This design was run with modified .lib files in place of the original ASAP7 PDK's. Gate delays, capacitances and power were changed (see the excerpt below), so these are not the results of the original ASAP7. The PDK's .lef, .gds and wire RC files are unchanged.

--- src/rtl/atan_lut.sv ---
// rtl/atan_lut.sv - arctangent lookup table for the iterative CORDIC rotator
//
// Returns atan(2^-index) in radians as signed Q2.16 (LSB = 2^-16 rad).
// Ports:
//   clock          rising-edge clock for the registered outputs
//   reset_n        asynchronous active-low reset of the registered outputs
//   index          iteration number, unsigned 0..31
//   return_angle   combinational table entry for index (same cycle)
//   return_angle_q return_angle registered one cycle later
//   last_q         registered flag, set when the registered entry is 1 LSB

module atan_lut (
    input  logic        clock,
    input  logic        reset_n,
    input  logic [4:0]  index,
    output logic [17:0] return_angle,
    output logic [17:0] return_angle_q,
    output logic        last_q
);

    // Round-to-nearest of atan(2^-i) * 65536. Beyond index 16 the angle is
    // below half an LSB, so those entries are 0; this also keeps them from
    // ever matching the terminal value of 1.
    always_comb begin
        return_angle = 18'd0;
        case (index)
            5'd0:    return_angle = 18'd51472;
            5'd1:    return_angle = 18'd30386;
            5'd2:    return_angle = 18'd16055;
            5'd3:    return_angle = 18'd8150;
            5'd4:    return_angle = 18'd4091;
            5'd5:    return_angle = 18'd2047;
            5'd6:    return_angle = 18'd1024;
            5'd7:    return_angle = 18'd512;
            5'd8:    return_angle = 18'd256;
            5'd9:    return_angle = 18'd128;
            5'd10:   return_angle = 18'd64;
            5'd11:   return_angle = 18'd32;
            5'd12:   return_angle = 18'd16;
            5'd13:   return_angle = 18'd8;
            5'd14:   return_angle = 18'd4;
            5'd15:   return_angle = 18'd2;
            5'd16:   return_angle = 18'd1;
            default: return_angle = 18'd0;
        endcase
    end

    // Registered copy for pipelined consumers; last_q marks the final
    // useful iteration (entry of exactly 1 LSB).
    always_ff @(posedge clock or negedge reset_n) begin
        if (!reset_n) begin
            return_angle_q <= 18'd0;
            last_q         <= 1'b0;
        end else begin
            return_angle_q <= return_angle;
            last_q         <= (return_angle == 18'd1);
        end
    end

endmodule

--- config.mk ---
export PLATFORM = asap7
export DESIGN_NAME = atan_lut
export DESIGN_NICKNAME = d
export VERILOG_FILES = /design/src/rtl/atan_lut.sv
export SDC_FILE = /design/constraint.sdc
export NUM_CORES = 1
export LEC_CHECK = 0
export BC_NLDM_LIB_FILES = /design/modified/asap7sc7p5t_AO_RVT_FF_nldm_211120.lib /design/modified/asap7sc7p5t_INVBUF_RVT_FF_nldm_220122.lib /design/modified/asap7sc7p5t_OA_RVT_FF_nldm_211120.lib /design/modified/asap7sc7p5t_SIMPLE_RVT_FF_nldm_211120.lib /design/modified/asap7sc7p5t_SEQ_RVT_FF_nldm_220123.lib
export BUFFER_PORTS_ARGS = -buffer_cell BUFx2_ASAP7_75t_R
export CORE_MARGIN = 0.75
export CORE_UTILIZATION = 45
export CORNER = BC
export DETAILED_ROUTE_END_ITERATION = 10
export PLACE_DENSITY = 0.75
export SLEW_MARGIN = 20
export SYNTH_ARGS = -nofsm -noshare
export SYNTH_HDL_FRONTEND = slang
export SYNTH_SLANG_ARGS = --single-unit
--- constraint.sdc ---
# times in ps, capacitances in fF
create_clock -name clock -period 190 [get_ports clock]
set_input_delay 38 -clock clock [delete_from_list [all_inputs] [get_ports clock]]
set_output_delay 38 -clock clock [all_outputs]
set_load 0.5 [all_outputs]
--- asap7_excerpts/config.mk ---
# From asap7/config.mk (excerpt)
# A value set with ?= is a default, which the design's own settings replace.
export DONT_USE_CELLS          = *x1p*_ASAP7* *xp*_ASAP7*
export DONT_USE_CELLS          += SDF* ICG*
export IO_PLACER_H             ?= M4
export IO_PLACER_V             ?= M5
export MIN_ROUTING_LAYER       ?= M2
export MIN_CLK_ROUTING_LAYER   ?= M4
export MAX_ROUTING_LAYER       ?= M7
--- asap7_excerpts/tech.lef ---
# From asap7/lef/asap7_tech_1x_201209.lef (excerpt)
LAYER M2
  TYPE ROUTING ;
  DIRECTION HORIZONTAL ;
  WIDTH 0.018 ;
  PITCH 0.045 0.036 ;
END M2
LAYER M3
  TYPE ROUTING ;
  DIRECTION VERTICAL ;
  PITCH 0.036 ;
  WIDTH 0.018 ;
END M3
LAYER M4
  TYPE ROUTING ;
  DIRECTION HORIZONTAL ;
  PITCH 0.048 ;
  WIDTH 0.024 ;
END M4
LAYER M5
  TYPE ROUTING ;
  DIRECTION VERTICAL ;
  PITCH 0.048 ;
  WIDTH 0.024 ;
END M5
LAYER M6
  TYPE ROUTING ;
  DIRECTION HORIZONTAL ;
  PITCH 0.064 ;
  WIDTH 0.032 ;
END M6
LAYER M7
  TYPE ROUTING ;
  DIRECTION VERTICAL ;
  PITCH 0.064 ;
  WIDTH 0.032 ;
  TYPE ROUTING ;
  DIRECTION VERTICAL ;
END M7
# From asap7/lef/asap7sc7p5t_28_R_1x_220121a.lef (excerpt)
SITE asap7sc7p5t
  CLASS CORE ;
  SIZE 0.054 BY 0.270 ;
END asap7sc7p5t
--- asap7_excerpts/setRC.tcl ---
# From asap7/setRC.tcl (excerpt)
# Resistance in kohm and capacitance in fF, per um of wire. Final timing uses extracted values instead.
set_layer_rc -layer M2 -resistance 4.62311E-02 -capacitance 1.84542E-01
set_layer_rc -layer M3 -resistance 3.63251E-02 -capacitance 1.53955E-01
set_layer_rc -layer M4 -resistance 2.03083E-02 -capacitance 1.89434E-01
set_layer_rc -layer M5 -resistance 1.93005E-02 -capacitance 1.71593E-01
set_layer_rc -layer M6 -resistance 1.18619E-02 -capacitance 1.76146E-01
set_layer_rc -layer M7 -resistance 1.25311E-02 -capacitance 1.47030E-01
set_wire_rc -signal -resistance 3.23151E-02 -capacitance 1.73323E-01
set_wire_rc -clock -resistance 5.13971E-02 -capacitance 1.44549E-01
--- asap7_excerpts/modified/cells.lib ---
/* modified .lib (not the original values) */
/* An excerpt, not the whole library; the values are the modified ones that the flow read. Cells:
   for some kinds of gate, the type with the most instances after synthesis (run 1). Some cells of
   the worst setup path after layout (run 1) are included. Delay tables are given for some arcs of
   that path, cut to the rows and columns near its slews and loads. Of an arc's conditions, only
   those that set its delay on the path are kept. Further tables are examples, with their first few
   index points only. All files have the units and conditions of the first. Other cells, attributes
   and tables are omitted. */
/* /design/modified/asap7sc7p5t_AO_RVT_FF_nldm_211120.lib (modified) */
library (asap7sc7p5t_AO_RVT_FF_nldm_211120) {
  delay_model : table_lookup;
  capacitive_load_unit (1,ff);
  leakage_power_unit : "1pW";
  time_unit : "1ps";
  voltage_unit : "1V";
  input_threshold_pct_fall : 50;
  input_threshold_pct_rise : 50;
  nom_voltage : 0.77;
  output_threshold_pct_fall : 50;
  output_threshold_pct_rise : 50;
  slew_lower_threshold_pct_fall : 10;
  slew_lower_threshold_pct_rise : 10;
  slew_upper_threshold_pct_fall : 90;
  slew_upper_threshold_pct_rise : 90;
  lu_table_template (delay_template_7x7_x1) {
    variable_1 : input_net_transition;
    variable_2 : total_output_net_capacitance;
  }
  power_lut_template (power_template_7x7_x1) {
    variable_1 : input_transition_time;
    variable_2 : total_output_net_capacitance;
  }
  cell (AO21x1_ASAP7_75t_R) {
    area : 0.08748;
    pin (Y) {
      direction : output;
      function : "(A1 * A2) + (B)";
      max_capacitance : 46.08;
      timing () {
        related_pin : "B";
        timing_sense : positive_unate;
        timing_type : combinational;
        when : "(!A1 * A2)";
        cell_fall (delay_template_7x7_x1) {
          index_1 ("5, 10");
          index_2 ("0.72, 1.44");
          values ( \
            "25.9256, 29.7022", \
            "27.8542, 31.6337" \
          );
        }
      }
    }
    pin (A1) {
      direction : input;
      capacitance : 0.657208;
    }
    pin (A2) {
      direction : input;
      capacitance : 0.672223;
    }
    pin (B) {
      direction : input;
      capacitance : 0.672531;
    }
  }
  cell (AO32x1_ASAP7_75t_R) {
    area : 0.11664;
    pin (Y) {
      direction : output;
      function : "(A1 * A2 * A3) + (B1 * B2)";
      max_capacitance : 46.08;
      timing () {
        related_pin : "B1";
        timing_sense : positive_unate;
        timing_type : combinational;
        when : "(A1 * A2 * !A3 * B2)";
        cell_fall (delay_template_7x7_x1) {
          index_1 ("10, 20");
          index_2 ("1.44, 2.88");
          values ( \
            "41.8627, 48.9478", \
            "47.2086, 54.3078" \
          );
        }
      }
    }
    pin (A1) {
      direction : input;
      capacitance : 0.589289;
    }
    pin (A2) {
      direction : input;
      capacitance : 0.497921;
    }
    pin (A3) {
      direction : input;
      capacitance : 0.548495;
    }
    pin (B1) {
      direction : input;
      capacitance : 0.515064;
    }
    pin (B2) {
      direction : input;
      capacitance : 0.469674;
    }
  }
  cell (AOI21x1_ASAP7_75t_R) {
    area : 0.11664;
    leakage_power () {
      value : 84.0243;
    }
    pin (Y) {
      direction : output;
      function : "(!A1 * !B) + (!A2 * !B)";
      max_capacitance : 23.04;
      internal_power () {
        related_pin : "B";
        when : "(!A1 * !A2)";
        rise_power (power_template_7x7_x1) {
          index_1 ("5, 10");
          index_2 ("0.36, 0.72, 1.44");
          values ( \
            "0.233856, 0.237299, 0.240877", \
            "0.22992, 0.231831, 0.2352" \
          );
        }
      }
    }
    pin (A1) {
      direction : input;
      capacitance : 1.31418;
    }
    pin (A2) {
      direction : input;
      capacitance : 1.15516;
    }
    pin (B) {
      direction : input;
      capacitance : 1.31612;
    }
  }
}
/* /design/modified/asap7sc7p5t_INVBUF_RVT_FF_nldm_220122.lib (modified) */
library (asap7sc7p5t_INVBUF_RVT_FF_nldm_211120) {
  lu_table_template (delay_template_7x7_x1) {
    variable_1 : input_net_transition;
    variable_2 : total_output_net_capacitance;
  }
  power_lut_template (power_template_7x7_x1) {
    variable_1 : input_transition_time;
    variable_2 : total_output_net_capacitance;
  }
  cell (BUFx12f_ASAP7_75t_R) {
    area : 0.26244;
    pin (Y) {
      direction : output;
      function : "A";
      max_capacitance : 368.64;
      timing () {
        related_pin : "A";
        timing_sense : positive_unate;
        timing_type : combinational;
        cell_rise (delay_template_7x7_x1) {
          index_1 ("5, 10");
          index_2 ("5.76, 11.52");
          values ( \
            "13.6526, 15.8095", \
            "15.4165, 17.5687" \
          );
        }
      }
    }
    pin (A) {
      direction : input;
      capacitance : 2.78387;
    }
  }
  cell (BUFx2_ASAP7_75t_R) {
    area : 0.0729;
    leakage_power () {
      value : 65.2339;
    }
    pin (Y) {
      direction : output;
      function : "A";
      max_capacitance : 92.16;
      timing () {
        related_pin : "A";
        timing_sense : positive_unate;
        timing_type : combinational;
        cell_fall (delay_template_7x7_x1) {
          index_1 ("20, 40, 80");
          index_2 ("1.44, 2.88");
          values ( \
            "21.064, 23.6401", \
            "26.5792, 29.3054", \
            "34.2596, 37.1988" \
          );
        }
      }
    }
    pin (A) {
      direction : input;
      capacitance : 0.617435;
    }
  }
  cell (INVx1_ASAP7_75t_R) {
    area : 0.04374;
    leakage_power () {
      value : 34.8993;
    }
    pin (Y) {
      direction : output;
      function : "!A";
      max_capacitance : 46.08;
      internal_power () {
        related_pin : "A";
        rise_power (power_template_7x7_x1) {
          index_1 ("5, 10");
          index_2 ("0.72, 1.44");
          values ( \
            "0.187337, 0.19294", \
            "0.180373, 0.183745" \
          );
        }
      }
    }
    pin (A) {
      direction : input;
      capacitance : 0.64953;
    }
  }
  cell (INVx5_ASAP7_75t_R) {
    area : 0.10206;
    pin (Y) {
      direction : output;
      function : "!A";
      max_capacitance : 184.32;
      timing () {
        related_pin : "A";
        timing_sense : negative_unate;
        timing_type : combinational;
        cell_fall (delay_template_7x7_x1) {
          index_1 ("10, 20");
          index_2 ("2.88, 5.76");
          values ( \
            "5.08106, 6.81385", \
            "6.33337, 8.65885" \
          );
        }
      }
    }
    pin (A) {
      direction : input;
      capacitance : 3.067;
    }
  }
}
/* /design/modified/asap7sc7p5t_OA_RVT_FF_nldm_211120.lib (modified) */
library (asap7sc7p5t_OA_RVT_FF_nldm_211120) {
  lu_table_template (delay_template_7x7_x1) {
    variable_1 : input_net_transition;
    variable_2 : total_output_net_capacitance;
  }
  cell (OA21x2_ASAP7_75t_R) {
    area : 0.10206;
    leakage_power () {
      value : 104.186;
    }
    pin (Y) {
      direction : output;
      function : "(A1 * B) + (A2 * B)";
      max_capacitance : 92.16;
      timing () {
        related_pin : "A1";
        timing_sense : positive_unate;
        timing_type : combinational;
        cell_rise (delay_template_7x7_x1) {
          index_1 ("5, 10, 20");
          index_2 ("1.44, 2.88");
          values ( \
            "18.4627, 21.45", \
            "20.1879, 23.1758", \
            "23.4955, 26.4526" \
          );
        }
      }
    }
    pin (A1) {
      direction : input;
      capacitance : 0.735845;
    }
    pin (A2) {
      direction : input;
      capacitance : 0.771703;
    }
    pin (B) {
      direction : input;
      capacitance : 0.757222;
    }
  }
}
/* /design/modified/asap7sc7p5t_SIMPLE_RVT_FF_nldm_211120.lib (modified) */
library (asap7sc7p5t_SIMPLE_RVT_FF_nldm_250407) {
  lu_table_template (delay_template_7x7) {
    variable_1 : input_net_transition;
    variable_2 : total_output_net_capacitance;
  }
  cell (AND3x1_ASAP7_75t_R) {
    area : 0.08748;
    cell_leakage_power : 49.6514;
    leakage_power () {
      value : 49.6514;
    }
    pin (Y) {
      direction : output;
      function : "(A * B * C)";
      max_capacitance : 46.08;
      timing () {
        related_pin : "C";
        timing_sense : positive_unate;
        timing_type : combinational;
        cell_fall (delay_template_7x7) {
          index_1 ("5, 10");
          index_2 ("0.72, 1.44");
          values ( \
            "11.0789, 12.9738", \
            "12.7096, 14.6021" \
          );
        }
      }
    }
    pin (A) {
      direction : input;
      capacitance : 0.79052;
    }
    pin (B) {
      direction : input;
      capacitance : 0.741061;
    }
    pin (C) {
      direction : input;
      capacitance : 0.780955;
    }
  }
  cell (NAND2x1_ASAP7_75t_R) {
    area : 0.08748;
    cell_leakage_power : 63.5298;
    leakage_power () {
      value : 63.5298;
    }
    pin (Y) {
      direction : output;
      function : "(!A) + (!B)";
      max_capacitance : 46.08;
      timing () {
        related_pin : "A";
        timing_sense : negative_unate;
        timing_type : combinational;
        cell_rise (delay_template_7x7) {
          index_1 ("5, 10");
          index_2 ("0.72, 1.44, 2.88");
          values ( \
            "13.1058, 16.4897, 23.0673", \
            "15.8758, 19.2799, 25.9023" \
          );
        }
      }
    }
    pin (A) {
      direction : input;
      capacitance : 1.38109;
    }
    pin (B) {
      direction : input;
      capacitance : 1.3831;
    }
  }
  cell (NOR2x1_ASAP7_75t_R) {
    area : 0.08748;
    cell_leakage_power : 42.6618;
    leakage_power () {
      value : 42.6618;
    }
    pin (Y) {
      direction : output;
      function : "(!A * !B)";
      max_capacitance : 46.08;
      timing () {
        related_pin : "A";
        timing_sense : negative_unate;
        timing_type : combinational;
        cell_rise (delay_template_7x7) {
          index_1 ("5, 10, 20");
          index_2 ("0.72, 1.44");
          values ( \
            "6.72714, 8.60009", \
            "7.93548, 9.86821", \
            "9.49221, 11.7966" \
          );
        }
      }
    }
    pin (A) {
      direction : input;
      capacitance : 1.13302;
    }
    pin (B) {
      direction : input;
      capacitance : 1.14836;
    }
  }
  cell (OR4x1_ASAP7_75t_R) {
    area : 0.10206;
    cell_leakage_power : 40.2912;
    leakage_power () {
      value : 40.2912;
    }
    pin (Y) {
      direction : output;
      function : "(A) + (B) + (C) + (D)";
      max_capacitance : 46.08;
      timing () {
        related_pin : "A";
        timing_sense : positive_unate;
        timing_type : combinational;
        cell_rise (delay_template_7x7) {
          index_1 ("5, 10");
          index_2 ("0.72, 1.44, 2.88");
          values ( \
            "16.1106, 19.437, 25.6754", \
            "18.4125, 21.7429, 27.9995" \
          );
        }
      }
    }
    pin (A) {
      direction : input;
      capacitance : 0.755469;
    }
    pin (B) {
      direction : input;
      capacitance : 0.705692;
    }
    pin (C) {
      direction : input;
      capacitance : 0.704184;
    }
    pin (D) {
      direction : input;
      capacitance : 0.725009;
    }
  }
  cell (TIEHIx1_ASAP7_75t_R) {
    area : 0.04374;
    cell_leakage_power : 0.536205;
    leakage_power () {
      value : 0.536205;
    }
    pin (H) {
      direction : output;
      function : "1";
    }
  }
  cell (XNOR2x2_ASAP7_75t_R) {
    area : 0.16038;
    cell_leakage_power : 114.23;
    leakage_power () {
      value : 114.23;
    }
    pin (Y) {
      direction : output;
      function : "(A * B) + (!A * !B)";
      max_capacitance : 92.16;
      timing () {
        related_pin : "A";
        timing_sense : non_unate;
        timing_type : combinational;
        cell_rise (delay_template_7x7) {
          index_1 ("5, 10, 20");
          index_2 ("1.44, 2.88");
          values ( \
            "21.7721, 24.1528", \
            "22.9852, 25.3717", \
            "25.1085, 27.4919" \
          );
        }
      }
    }
    pin (A) {
      direction : input;
      capacitance : 1.50431;
    }
    pin (B) {
      direction : input;
      capacitance : 1.40993;
    }
  }
}
/* /design/modified/asap7sc7p5t_SEQ_RVT_FF_nldm_220123.lib (modified) */
library (asap7sc7p5t_SEQ_RVT_FF_nldm_220123) {
  lu_table_template (delay_template_7x7) {
    variable_1 : input_net_transition;
    variable_2 : total_output_net_capacitance;
  }
  power_lut_template (passive_power_template_7x1) {
    variable_1 : input_transition_time;
  }
  cell (DFFASRHQNx1_ASAP7_75t_R) {
    area : 0.37908;
    leakage_power () {
      value : 162.07;
    }
    pin (QN) {
      direction : output;
      function : "IQN";
      max_capacitance : 46.08;
      timing () {
        related_pin : "CLK";
        timing_sense : non_unate;
        timing_type : rising_edge;
        cell_rise (delay_template_7x7) {
          index_1 ("5, 10, 20");
          index_2 ("0.72, 1.44");
          values ( \
            "43.5938, 47.7614", \
            "45.3816, 49.5612", \
            "48.5768, 52.7569" \
          );
        }
      }
    }
    pin (CLK) {
      direction : input;
      capacitance : 0.608814;
      internal_power () {
        when : "(!D * !RESETN * !SETN * !QN)";
        rise_power (passive_power_template_7x1) {
          index_1 ("5, 10");
          values ( \
            "0.27429, 0.270321" \
          );
        }
      }
    }
    pin (D) {
      direction : input;
      capacitance : 0.754349;
    }
    pin (RESETN) {
      direction : input;
      capacitance : 0.97152;
    }
    pin (SETN) {
      direction : input;
      capacitance : 1.409;
    }
    ff (IQN,IQNN) {
      clear : "!SETN";
      clocked_on : "CLK";
      next_state : "!D";
      preset : "!RESETN";
    }
  }
}
# results with the modified .lib
# Cells and area after synthesis (run 1), for the excerpt's cell types
# synth_cells_by_type
cell_type	n	area_um2
INVx1	21	0.919
DFFASRHQNx1	17	6.444
AOI21x1	6	0.700
AND3x1	6	0.525
AO21x1	5	0.437
NAND2x1	5	0.437
OR4x1	4	0.408
BUFx2	4	0.292
NOR2x1	3	0.262
OA21x2	2	0.204
XNOR2x2	1	0.160
AO32x1	1	0.117
TIEHIx1	1	0.044
types not in the excerpt (16)	25	2.610
total	101	13.559

# Cell delays on the worst setup path of the routed design (run 1)
# Extracted parasitics: loads include the wires, and delays are computed at the effective capacitance, not at the whole load.
# layout_path_start
kind	input port to output port
port_arrival_ps	38.0
# layout_arcs
cell_type	pins	edge_in_out	input_wire_delay_ps	input_slew_ps	fanout	load_cap_fF	arc_delay_ps
BUFx12f	A to Y	rise to rise	0.2	0.7	5	9.85	13.3
INVx5	A to Y	rise to fall	0.5	11.5	2	2.53	5.0
AND3x1	C to Y	fall to fall	0.2	5.7	1	0.84	11.6
AO21x1	B to Y	fall to fall	0.1	6.5	1	0.97	27.8
AO32x1	B1 to Y	fall to fall	0.1	14.4	2	1.70	45.4
BUFx2	A to Y	fall to fall	0.2	23.4	1	0.64	20.5
# layout_capture
arrival_time_ps	163.1
t_required_ps	152.0
setup_slack_ps	-11.1

# results with the modified .lib
==> reports/results.txt, run 1 <==
The run finished, with violations left. The final reports fail on setup timing. For the overflow left after global routing, the log shows 0. The tools report the filler cell count in the final layout as 135. The required time of the critical path was 152 ps. The logs give 0.416 for the combinational fraction of design power and 8 for the number of setup violations in the final report.

The commonest cells after synthesis are INVx1_ASAP7_75t_R, DFFASRHQNx1_ASAP7_75t_R, AND3x1_ASAP7_75t_R, AOI21x1_ASAP7_75t_R. The switching share of total power was 0.361; the internal power was 0.000172 W. The overall die area was 48.8 um^2.

The share of the clock period used by the worst path after layout is 1.06. Across the VDD grid, the largest voltage drop is 6590 uV. The logs give 101 for the synthesized instance count and 0 for the number of DRC violations after detailed routing. The TritonCTS sink count is 17, and the top-area cell type share of the netlist area is 0.475. For the routed length on M4, the log shows 29 um. The run gives 1190 as the routed via count. The number of levels in the clock H-tree is 1.

The die extent in x is 6.99 um, and the post-route core utilization is 0.772. The logs give 44 for the boundary pin count and 2 for the maximum clock path buffer count. The number of hold-slack violations in the final timing report came out at 0.

The dominant synthesized flop cell was DFFASRHQNx1_ASAP7_75t_R. The clock network fraction of total power was 0.297. The pin count of the biggest net entering global routing is 18. Data on the critical path arrives at its endpoint at 163 ps. The cell area that synthesis handed to floorplanning was 13.6 um^2. The average footprint of a synthesized cell was 0.134 um^2. The sort of element at the end of the critical path was a primary output. For the pin with the worst max-slew slack, the measured transition is 74.1 ps. The tree is rooted in a BUFx2_ASAP7_75t_R. Compared with the post-synthesis result, the final layout area differs by 67.6%.

Final critical delay including setup and external delays: 201 ps. Measured along the y axis, the die boundary spans 6.99 um. The share of flip-flops with an asynchronous set or reset after synthesis came out at 1.00. For this block, wires on M2 add up to 93 um. TritonCTS built the clock tree.

The tools report the origin of the worst setup path as index[0]. The path class of the tightest hold or removal check is input port to asynchronous set/reset pin. Wires add up to 296 um. In this run, synthesis produced a sequential element count of 17.

For the number of detailed-routing iterations run before antenna repair, the log shows 2. Dividing the detail-routed wire length by the instance count gives 1.29 um. On the final layout, the worst hold slack is 1.22 ps.

Setup repair after global routing could not meet its margin everywhere. The logs give 0.458 for the final estimated routing congestion in global placement and 19.7 um^2 for the placed instance area. The max-slew headroom at the worst pin is 0.768, and the final antenna diode count is 0. The amount of wire on M3 after detailed routing came out at 156 um. By area the synthesized netlist is led by DFFASRHQNx1_ASAP7_75t_R, INVx1_ASAP7_75t_R, AOI21x1_ASAP7_75t_R, AND3x1_ASAP7_75t_R, AO21x1_ASAP7_75t_R. The wire-length estimate of the detail-placed layout is 209 um.

The logs give 4.97 GHz for the maximum frequency from static timing analysis and 22.7 um^2 for the area of all placed cells without fillers. Final-stage net count: 198. Once detail routing completed, the nets flagged for antenna violations numbered 0. The final worst-path setup slack was -11.1 ps. The analysis attributes to net switching a power of 0.0000975 W. The sequential element share of the synthesized area is 0.475. The number of global-route vias before repair was 1143; the area inside the core boundary was 29.5 um^2. The critical-path maximum fanout was 5. The first global-routing pass estimated 473 um of wire.

For this design, the CTS-stage hold fixing added 0 buffers. In the post-synthesis netlist, the cell with the most instances is INVx1_ASAP7_75t_R. The count of buffers added on input and output ports is 39. The number of warnings printed during yosys synthesis was 1; the combined area of the multi-input logic cells was 4.94 um^2. The total global routing track utilization is 0.0745. The post-detailed-route via-to-cell ratio is 5.17. The critical path launch point type was an input port. The tools report the placement row count as 20. At the placement stage, the worst setup path has a slack of -30.0 ps. The library cell occupying the most area in the post-synthesis netlist was DFFASRHQNx1_ASAP7_75t_R. The logs give 0.287 for the relative contribution of sequential cells to total power and 18 for the number of violations reported at the end of detailed-routing iteration 0.

Areal power density over the cells: 11900 nW/um^2. The max-slew violation total from the final report was 0; the clock-pin slew on the worst setup and hold paths was 27 ps. For this design the static power due to leakage is 10.1 nW.

The clock buffer count from CTS was 3; the distinct cell type count of the synthesized netlist was 29. The tools report the initial core utilization as 0.460. Adding up every negative setup slack in the final design gives -60.1 ps. In the final layout, flip-flops and latches occupy 6.44 um^2.

The layout cell share with drive strength beyond 1 is 0.521. The critical path in this run is classified as input port to primary output. Across the run, the number of max-cap violations was 0.
cells in the final DEF, fill, tap and decap left out, types with 2 or more instances in the layout:
cell                     instances
BUFx2_ASAP7_75t_R               33
BUFx3_ASAP7_75t_R               31
INVx1_ASAP7_75t_R               21
DFFASRHQNx1_ASAP7_75t_R         17
TIEHIx1_ASAP7_75t_R             17
BUFx6f_ASAP7_75t_R              11
AOI21x1_ASAP7_75t_R              6
AND3x1_ASAP7_75t_R               6
AO21x1_ASAP7_75t_R               5
OR3x1_ASAP7_75t_R                4
NAND2x2_ASAP7_75t_R              4
OR4x1_ASAP7_75t_R                4
TIELOx1_ASAP7_75t_R              4
BUFx12f_ASAP7_75t_R              4
NOR2x1_ASAP7_75t_R               3
INVx5_ASAP7_75t_R                2
NAND2x1_ASAP7_75t_R              2
OA21x2_ASAP7_75t_R               2
area by class of cell:
| class | count | area share |
|---|---|---|
| Clock buffer | 4 | 0.0128 |
| Inverter | 26 | 0.0603 |
| Multi-Input combinational cell | 46 | 0.217 |
| Sequential cell | 17 | 0.284 |
| Tap cell | 40 | 0.0513 |
| Tie cell | 21 | 0.0404 |
| Timing Repair Buffer | 76 | 0.334 |
flip-flops by register name, summed over array words and instances, names as in the netlist:
signal / flops
return_angle_q: 16
last_q: 1
power by group through the flow:
stage	Clock (W)	Sequential (W)	Combinational, W
global route	0.0000829	0.0000778	0.000117
finish	0.0000800	0.0000776	0.000112
CTS	0.0000807	0.0000776	0.000107
floorplan	0	0.0000798	0.0000487
detailed placement	0	0.0000799	0.0000865
global placement	0	0.0000798	0.0000856
critical path, cell delays in order:
cell and delay, ps:
BUFx12f_ASAP7_75t_R 13, INVx5_ASAP7_75t_R 5, AND3x1_ASAP7_75t_R 12, AO21x1_ASAP7_75t_R 28, AO32x1_ASAP7_75t_R 45, BUFx2_ASAP7_75t_R 21
per-stage QoR:
stage / power, W / instances
final: 0.000270 / 230
after global routing: 0.000278 / 230
after CTS: 0.000266 / 226
after detailed placement: 0.000166 / 213
after global placement: 0.000165 / 213
after floorplan: 0.000128 / 120
worst paths after layout:
check                      cells after the start                 end  slack (ps)
worst min-delay path                           1  return_angle_q[12]           1
max in group asynchronous                      1   return_angle_q[7]         170
min in group clock                             3  return_angle_q[11]          22
worst max-delay path                           6     return_angle[5]         -11
metal layers:
layer | vias up | GRT usage | share of wire
M4 | 27 | 0.0229 | 0.098
M5 | 0 | 0.0439 | 0.057
M2 | 618 | 0.133 | 0.31
M3 | 80 | 0.164 | 0.53
M7 | - | 0 | 0
M1 | 465 | - | -
M6 | 0 | 0 | 0
logic make-up (layout without fill, tap and decap cells):
family                 count (synthesis)  after routing  synth area share
flip-flops                            17             17             0.475
AO/OA/AOI/OAI                         17             17             0.135
AND/OR/NAND/NOR                       27             27             0.192
other                                  2             21           0.00645
XOR/XNOR                               2              2            0.0237
buffers and inverters                 36            106             0.167
repair_timing:
action,CTS,global route
setup buffers,9,4
resized for setup,44,4
setup endpoints to repair,16,13
pin swaps,12,8
gates cloned,0,0
hold endpoints to repair,0,0
(Power assumes the default switching activity.)
==> run 2: changes to the inputs <==
--- a/config.mk
+++ b/config.mk
@@ -12,6 +12,7 @@
 export CORNER = BC
 export DETAILED_ROUTE_END_ITERATION = 10
 export PLACE_DENSITY = 0.75
+export SKIP_LAST_GASP = 1
 export SLEW_MARGIN = 20
 export SYNTH_ARGS = -nofsm -noshare
 export SYNTH_HDL_FRONTEND = slang
# results with the modified .lib
==> run 2 against run 1 <==
Compared with the run above:
- the flow still finishes with violations (setup timing)
- global-route usage unchanged
- hold slack worse by 0.20 ps
- sequential share of layout area up 0.073 points
- fmax up 0.26%
- die area unchanged
- flip-flop and latch count unchanged
- sequential power about the same
- critical path depth unchanged
- count of clock-buffer cells in the layout unchanged
- non-clock buffer count unchanged
- combinational power about the same
- critical endpoint unchanged
==> reports/results.txt, run 2 (synthesized netlist as in run 1, its figures left out) <==
The flow ran to the end, but the final reports show violations. The checks that failed: setup timing. Tightest hold margin: 1.03 ps. The number of maximum-capacitance constraint violations was 0; the critical path's largest stage delay was 45 ps. After detailed routing, the number of vias per cell comes to 5.21. The number of levels in the clock H-tree was 1. The first global-routing pass estimated 473 um of wire. STA classifies the critical path startpoint as an input port. The clock buffer count from CTS came out at 3.

The number of DRC violations after detailed routing was 0; the max-slew violation total from the final report was 0. The maximum clock path buffer count is 2, and the signed area change from the synthesized netlist to the final layout is 67.2%. The tree built by TritonCTS fans out to 17 sinks. The logs give 4.99 GHz for the maximum frequency from static timing analysis and 0.0745 for the total global routing track utilization.

The post-route core utilization came out at 0.770. The worst hold-check path type was input port to asynchronous set/reset pin. Routability-driven placement finished with a final weighted congestion of 0.458. Together, buffers and inverters on the worst path number 3. From left edge to right edge, the die measures 6.99 um.

The leakage power came out at 10.0 nW. The design draws 0.000269 W. The worst setup path is captured at a primary output. The tools report the number of global-route vias before repair as 1143.

Counting flops per register, the top entry is return_angle_q. Share of the clock period used by the worst path after layout: 1.06. The core region is 29.5 um^2. Walking the worst path, the cells encountered are BUFx12f -> INVx5 -> AND3x1 -> AO21x1 -> AO32x1 -> BUFx2. Detailed placement finished with a half-perimeter wire length of 209 um. The kind of cell with the highest combined delay on the critical path is compound AO/OA/AOI/OAI gates. The max-slew headroom at the worst pin is 0.769. TritonCTS built the clock tree.

For the pin with the worst max-slew slack, the measured transition is 74.0 ps. The overall die area was 48.8 um^2; the initial core utilization was 0.460. In this run, the number of DRC markers left after iteration 0 of detailed routing was 28. The overflow left after global routing came out at 0.

For this block, the via count after detailed routing is 1198. The number of antenna diodes in the final layout is 0. The standard cell with the maximum stage delay on the critical path was AO32x1_ASAP7_75t_R. Along the worst path, the maximum fanout reaches 5. The logs give 2 for the number of detailed-routing iterations run before antenna repair and 44 for the boundary pin count. Counting I/O delays and the setup requirement, the final critical path takes 201 ps.

The data arrival time at the worst-slack endpoint was 163 ps; the required time of the critical path was 152 ps. In the final layout, the registers with the most flip-flops are return_angle_q x16, last_q x1. The run gives 6590 uV as the worst ir drop on vdd. The layout cell share with drive strength beyond 1 is 0.521.

The register with the most flip-flops in the layout has 16 of them. The die is 6.99 um tall. Dividing the detail-routed wire length by the instance count gives 1.26 um. Setup violations remaining at the end of the flow were counted as 9. The final layout contains routed wiring with a total length of 289 um. In the layout the commonest cells are BUFx2_ASAP7_75t_R, BUFx3_ASAP7_75t_R, INVx1_ASAP7_75t_R. The tools report the number of hold-slack violations in the final timing report as 0.

After clock tree synthesis, the clock-pin slew on the worst setup and hold paths is 27 ps. By startpoint and endpoint, the worst setup path is classified as input port to primary output. Setup repair after global routing could not meet its margin everywhere. Once detail routing completed, the nets flagged for antenna violations numbered 0. The number of buffers added on ports was 39; the final worst-path setup slack was -10.6 ps.

Root cell of the clock tree: BUFx2_ASAP7_75t_R. The areal power density over the cells was 11900 nW/um^2; the pin count of the biggest net entering global routing was 18. After the last flow step, the layout net total stands at 198. Leaving out fill and tap cells, the most frequent cell in the layout is BUFx2_ASAP7_75t_R. After floorplanning, the core was divided into 20 placement rows.
-- run 2: changes by cell type in the layout (fill, tap and decap cells not counted) --
cell	previous run	this run
BUFx3_ASAP7_75t_R	31	32
BUFx6f_ASAP7_75t_R	11	10
-- run 2: area by class of cell --
class | count | area, um^2
Sequential cell | 17 | 6.44
Tie cell | 21 | 0.919
Timing Repair Buffer | 76 | 7.54
Tap cell | 40 | 1.17
Fill cell | 134 | 6.78
Multi-Input combinational cell | 46 | 4.94
Inverter | 26 | 1.37
Clock buffer | 4 | 0.292
-- run 2: worst max path at each step --
| stage | start | to | slack [ps] | cells past startpoint |
|---|---|---|---|---|
| floorplan | index[2] | return_angle[5] | 14 | 5 |
| global placement | index[2] | return_angle[5] | -30 | 6 |
| detailed placement | index[2] | return_angle[5] | -30 | 6 |
| CTS | index[2] | return_angle[5] | -11 | 6 |
| global route | index[2] | return_angle[5] | -17 | 6 |
| finish | index[0] | return_angle[5] | -11 | 6 |
-- run 2: metrics by stage --
step,area (um^2),setup WS (ps),std cells,setup TNS (ps)
after floorplan,14.4,14.4,120,0
final,22.7,-10.6,230,-60.6
after CTS,22.2,-10.8,226,-46.0
after global placement,19.7,-29.7,213,-311
after detailed placement,19.7,-30.0,213,-330
after global routing,22.7,-17.0,230,-99.6
-- run 2: repair_timing --
item                       CTS  global route
setup buffers                9             4
setup endpoints to repair   16            13
resized for setup           44             2
hold buffers                 0             0
pin swaps                   12             8
-- run 2: where the power goes --
group          total [W]  internal [W]  switching, W
registers      0.0000776     0.0000759    0.00000170
logic           0.000112     0.0000625     0.0000490
clock network  0.0000799     0.0000335     0.0000464
total           0.000269      0.000172     0.0000971
-- run 2: metal layers --
layer | vias to the layer above | GRT usage | wire [um]
M7 | - | 0 | 0
M3 | 83 | 0.164 | 151
M5 | 0 | 0.0439 | 16
M6 | 0 | 0 | 0
M4 | 27 | 0.0229 | 28
M2 | 623 | 0.133 | 93
M1 | 465 | - | -
==> run 3: changes to the inputs <==
--- a/config.mk
+++ b/config.mk
@@ -8,10 +8,11 @@
 export BC_NLDM_LIB_FILES = /design/modified/asap7sc7p5t_AO_RVT_FF_nldm_211120.lib /design/modified/asap7sc7p5t_INVBUF_RVT_FF_nldm_220122.lib /design/modified/asap7sc7p5t_OA_RVT_FF_nldm_211120.lib /design/modified/asap7sc7p5t_SIMPLE_RVT_FF_nldm_211120.lib /design/modified/asap7sc7p5t_SEQ_RVT_FF_nldm_220123.lib
 export BUFFER_PORTS_ARGS = -buffer_cell BUFx2_ASAP7_75t_R
 export CORE_MARGIN = 0.75
-export CORE_UTILIZATION = 45
+export CORE_UTILIZATION = 44
 export CORNER = BC
 export DETAILED_ROUTE_END_ITERATION = 10
-export PLACE_DENSITY = 0.75
+export PLACE_DENSITY = 0.77
+export REMOVE_ABC_BUFFERS = 1
 export SKIP_LAST_GASP = 1
 export SLEW_MARGIN = 20
 export SYNTH_ARGS = -nofsm -noshare
==> constraint.sdc (replaced) <==
# times in ps, capacitances in fF
create_clock -name clock -period 184 [get_ports clock]
set_input_delay 36.8 -clock clock [delete_from_list [all_inputs] [get_ports clock]]
set_output_delay 36.8 -clock clock [all_outputs]
set_load 0.5 [all_outputs]
# results with the modified .lib
==> run 3 against run 2 <==
Compared with the run above:
- the run still ends with setup timing unresolved
- hold slack improved by 10 ps
- sequential power increased by 3.2%
- non-clock buffer count increased by 6
- die area increased by 1.8%
- highest routed layer unchanged
==> reports/results.txt, run 3 (synthesized netlist as in run 1, its figures left out) <==
The max-slew headroom at the worst pin is 0.764, and the number of detailed-routing iterations run before antenna repair is 2. The checks that failed: setup timing. The number of levels in the clock H-tree was 1. The path class of the tightest hold or removal check is input port to asynchronous set/reset pin. The share of the clock period used by the worst path after layout works out to 1.08.

The largest registers in the layout are return_angle_q x16, last_q x1. The final critical delay including setup and external delays is 199 ps, and the post-route core utilization is 0.776. The run gives 0 as the number of hold-slack violations in the final timing report.

The combinational fraction of design power was 0.424. The critical-path maximum fanout works out to 5. The repair_antennas step left the layout with diodes totalling 0. TritonCTS built the clock tree.

The worst-case IR drop observed on VDD is 7380 uV. The clock drives 17 sinks. The switching share of total power came out at 0.364.

The clock network fraction of total power was 0.294. The tools report the number of setup violations in the final report as 13. The tree is rooted in a BUFx2_ASAP7_75t_R. The total global routing track utilization was 0.0809; the HPWL after detailed placement was 228 um. The routed length per placed instance works out to 1.43 um.

For the number of global-route vias before repair, the log shows 1121. The tools report the leakage power as 10.3 nW. The boundary pin count is 44, and the areal power density over the cells is 12300 nW/um^2. The overflow left after global routing was 0. The final-stage net count was 204. The worst setup path is captured at a primary output. The routed design has 338 um of wire. The sum of routed wire segments on M2 is 107 um, and the maximum frequency from static timing analysis is 5.01 GHz. The number of maximum-capacitance constraint violations was 0; the flip-flop count of the largest register, all copies and words added was 16. The most flop-heavy register is return_angle_q. The run gives 163 ps as the data arrival time at the worst-slack endpoint. The logs give 0.282 for the relative contribution of sequential cells to total power and 0 for the number of DRC violations after detailed routing. In the layout the commonest cells are BUFx3_ASAP7_75t_R, BUFx2_ASAP7_75t_R, INVx1_ASAP7_75t_R. The initialized floorplan defines 20 standard-cell rows. The worst setup path is launched from an input port. Wire length of the first global-routing pass: 501 um. The setup TNS after final layout was -115 ps.

Setup repair after global routing could not meet its margin everywhere. STA puts the critical path data required time at 147 ps. Entering global routing, the biggest net connects 18 pins. Clock-pin slew was measured on the worst setup and hold paths at 29 ps.

The tools report the number of violations reported at the end of detailed-routing iteration 0 as 46. The routed length on M4 is 27 um. The run finished, with violations left. For this design the total switching power over the nets is 0.000103 W. In this run, CTS created clock tree buffers numbering 3. The class of the most critical setup path is input port to primary output.

In this run the remaining antenna-violating nets after routing total 0. The number of buffers added on ports is 39, and the initial core utilization is 0.456. Internal power comes to 0.000181 W. Signed area change from the synthesized netlist to the final layout: 70.3%.

The tools report the final worst-path setup slack as -15.4 ps. The vertical die dimension is 7.05 um. Detailed routing placed a total of 180 um of wire on M3. The die covers 49.7 um^2. The region available for standard cell placement spans 29.7 um^2. Layout cell share with drive strength beyond 1: 0.536.

The routed layout has 1258 vias. The clock passes through at most 2 buffers. The congestion estimate from routability-driven global placement came to 0.470. For the pin with the worst max-slew slack, the measured transition is 75.6 ps. The post-detailed-route via-to-cell ratio was 5.33; the die extent in x was 7.05 um. The library cell used most frequently in the layout, excluding fill and tap cells, is BUFx3_ASAP7_75t_R. The max-slew violation total from the final report was 0.
[run 3: cell types whose count changed in the layout (fill, tap and decap cells not counted)]
cell,change
INVx5_ASAP7_75t_R,-1
BUFx3_ASAP7_75t_R,+6
INVx4_ASAP7_75t_R,+1
BUFx4f_ASAP7_75t_R,+2
NAND2x2_ASAP7_75t_R,-1
INVx3_ASAP7_75t_R,+1
NOR2x1_ASAP7_75t_R,-1
BUFx6f_ASAP7_75t_R,-3
NAND2x1_ASAP7_75t_R,+1
BUFx4_ASAP7_75t_R,+1
INVx2_ASAP7_75t_R,-1
NOR2x2_ASAP7_75t_R,+1
[run 3: metal layers]
layer	vias up	GRT usage	share of wire
M1	477	-	-
M2	650	0.149	0.32
M3	98	0.174	0.53
M4	33	0.0210	0.080
M5	0	0.0530	0.068
M6	0	0	0
M7	-	0	0
[run 3: metrics by stage]
| step | area, um^2 | cells | hold slack, ps | setup WS [ps] | total power (W) |
|---|---|---|---|---|---|
| 5_1_grt | 23.1 | 236 | 13.2 | -16.8 | 0.000293 |
| 3_5_place_dp | 19.7 | 214 | 45.4 | -33.7 | 0.000172 |
| 3_3_place_gp | 19.7 | 214 | 45.0 | -33.0 | 0.000170 |
| 2_1_floorplan | 13.4 | 110 | 16.9 | 20.0 | 0.000115 |
| 4_1_cts | 22.3 | 229 | 12.9 | -11.1 | 0.000274 |
| 6_report | 23.1 | 236 | 11.4 | -15.4 | 0.000284 |
[run 3: timing repair]
action                                  in CTS  in global routing
pin swaps                                   13                  6
hold endpoints to repair                     3                  0
hold buffers                                 1                  0
setup buffers                                9                  7
gates resized for setup                     40                  5
endpoints found under the setup margin      16                 14
cloned                                       1                  0
[run 3: power by group through the flow]
| stage | combinational (W) | sequential (W) | clock [W] |
|---|---|---|---|
| final | 0.000120 | 0.0000801 | 0.0000836 |
| after CTS | 0.000111 | 0.0000802 | 0.0000826 |
| after global placement | 0.0000880 | 0.0000824 | 0 |
| after global routing | 0.000125 | 0.0000805 | 0.0000872 |
| after detailed placement | 0.0000890 | 0.0000826 | 0 |
| after floorplan | 0.0000328 | 0.0000824 | 0 |
[run 3: how the worst max path moves through the flow]
stage	start	to	slack, ps	cells past startpoint
after detailed placement	index[2]	return_angle[0]	-34	6
after global routing	index[1]	return_angle[1]	-17	6
after floorplan	index[1]	return_angle[7]	20	4
after CTS	index[2]	return_angle[5]	-11	6
final	index[2]	return_angle[5]	-15	6
after global placement	index[2]	return_angle[5]	-33	6
[run 3: area by class of cell]
class | instances | area, um^2
inverter | 26 | 1.37
tie | 21 | 0.919
fill | 136 | 6.65
multi-input combinational | 46 | 4.94
sequential | 17 | 6.44
tap | 40 | 1.17
timing repair buffer | 82 | 7.96
clock buffer | 4 | 0.292
[run 3: worst max-delay path, stage by stage]
cell and delay [ps]:
BUFx12f_ASAP7_75t_R 12, INVx5_ASAP7_75t_R 6, AND3x1_ASAP7_75t_R 11, AO21x1_ASAP7_75t_R 27
AO32x1_ASAP7_75t_R 46, BUFx2_ASAP7_75t_R 22
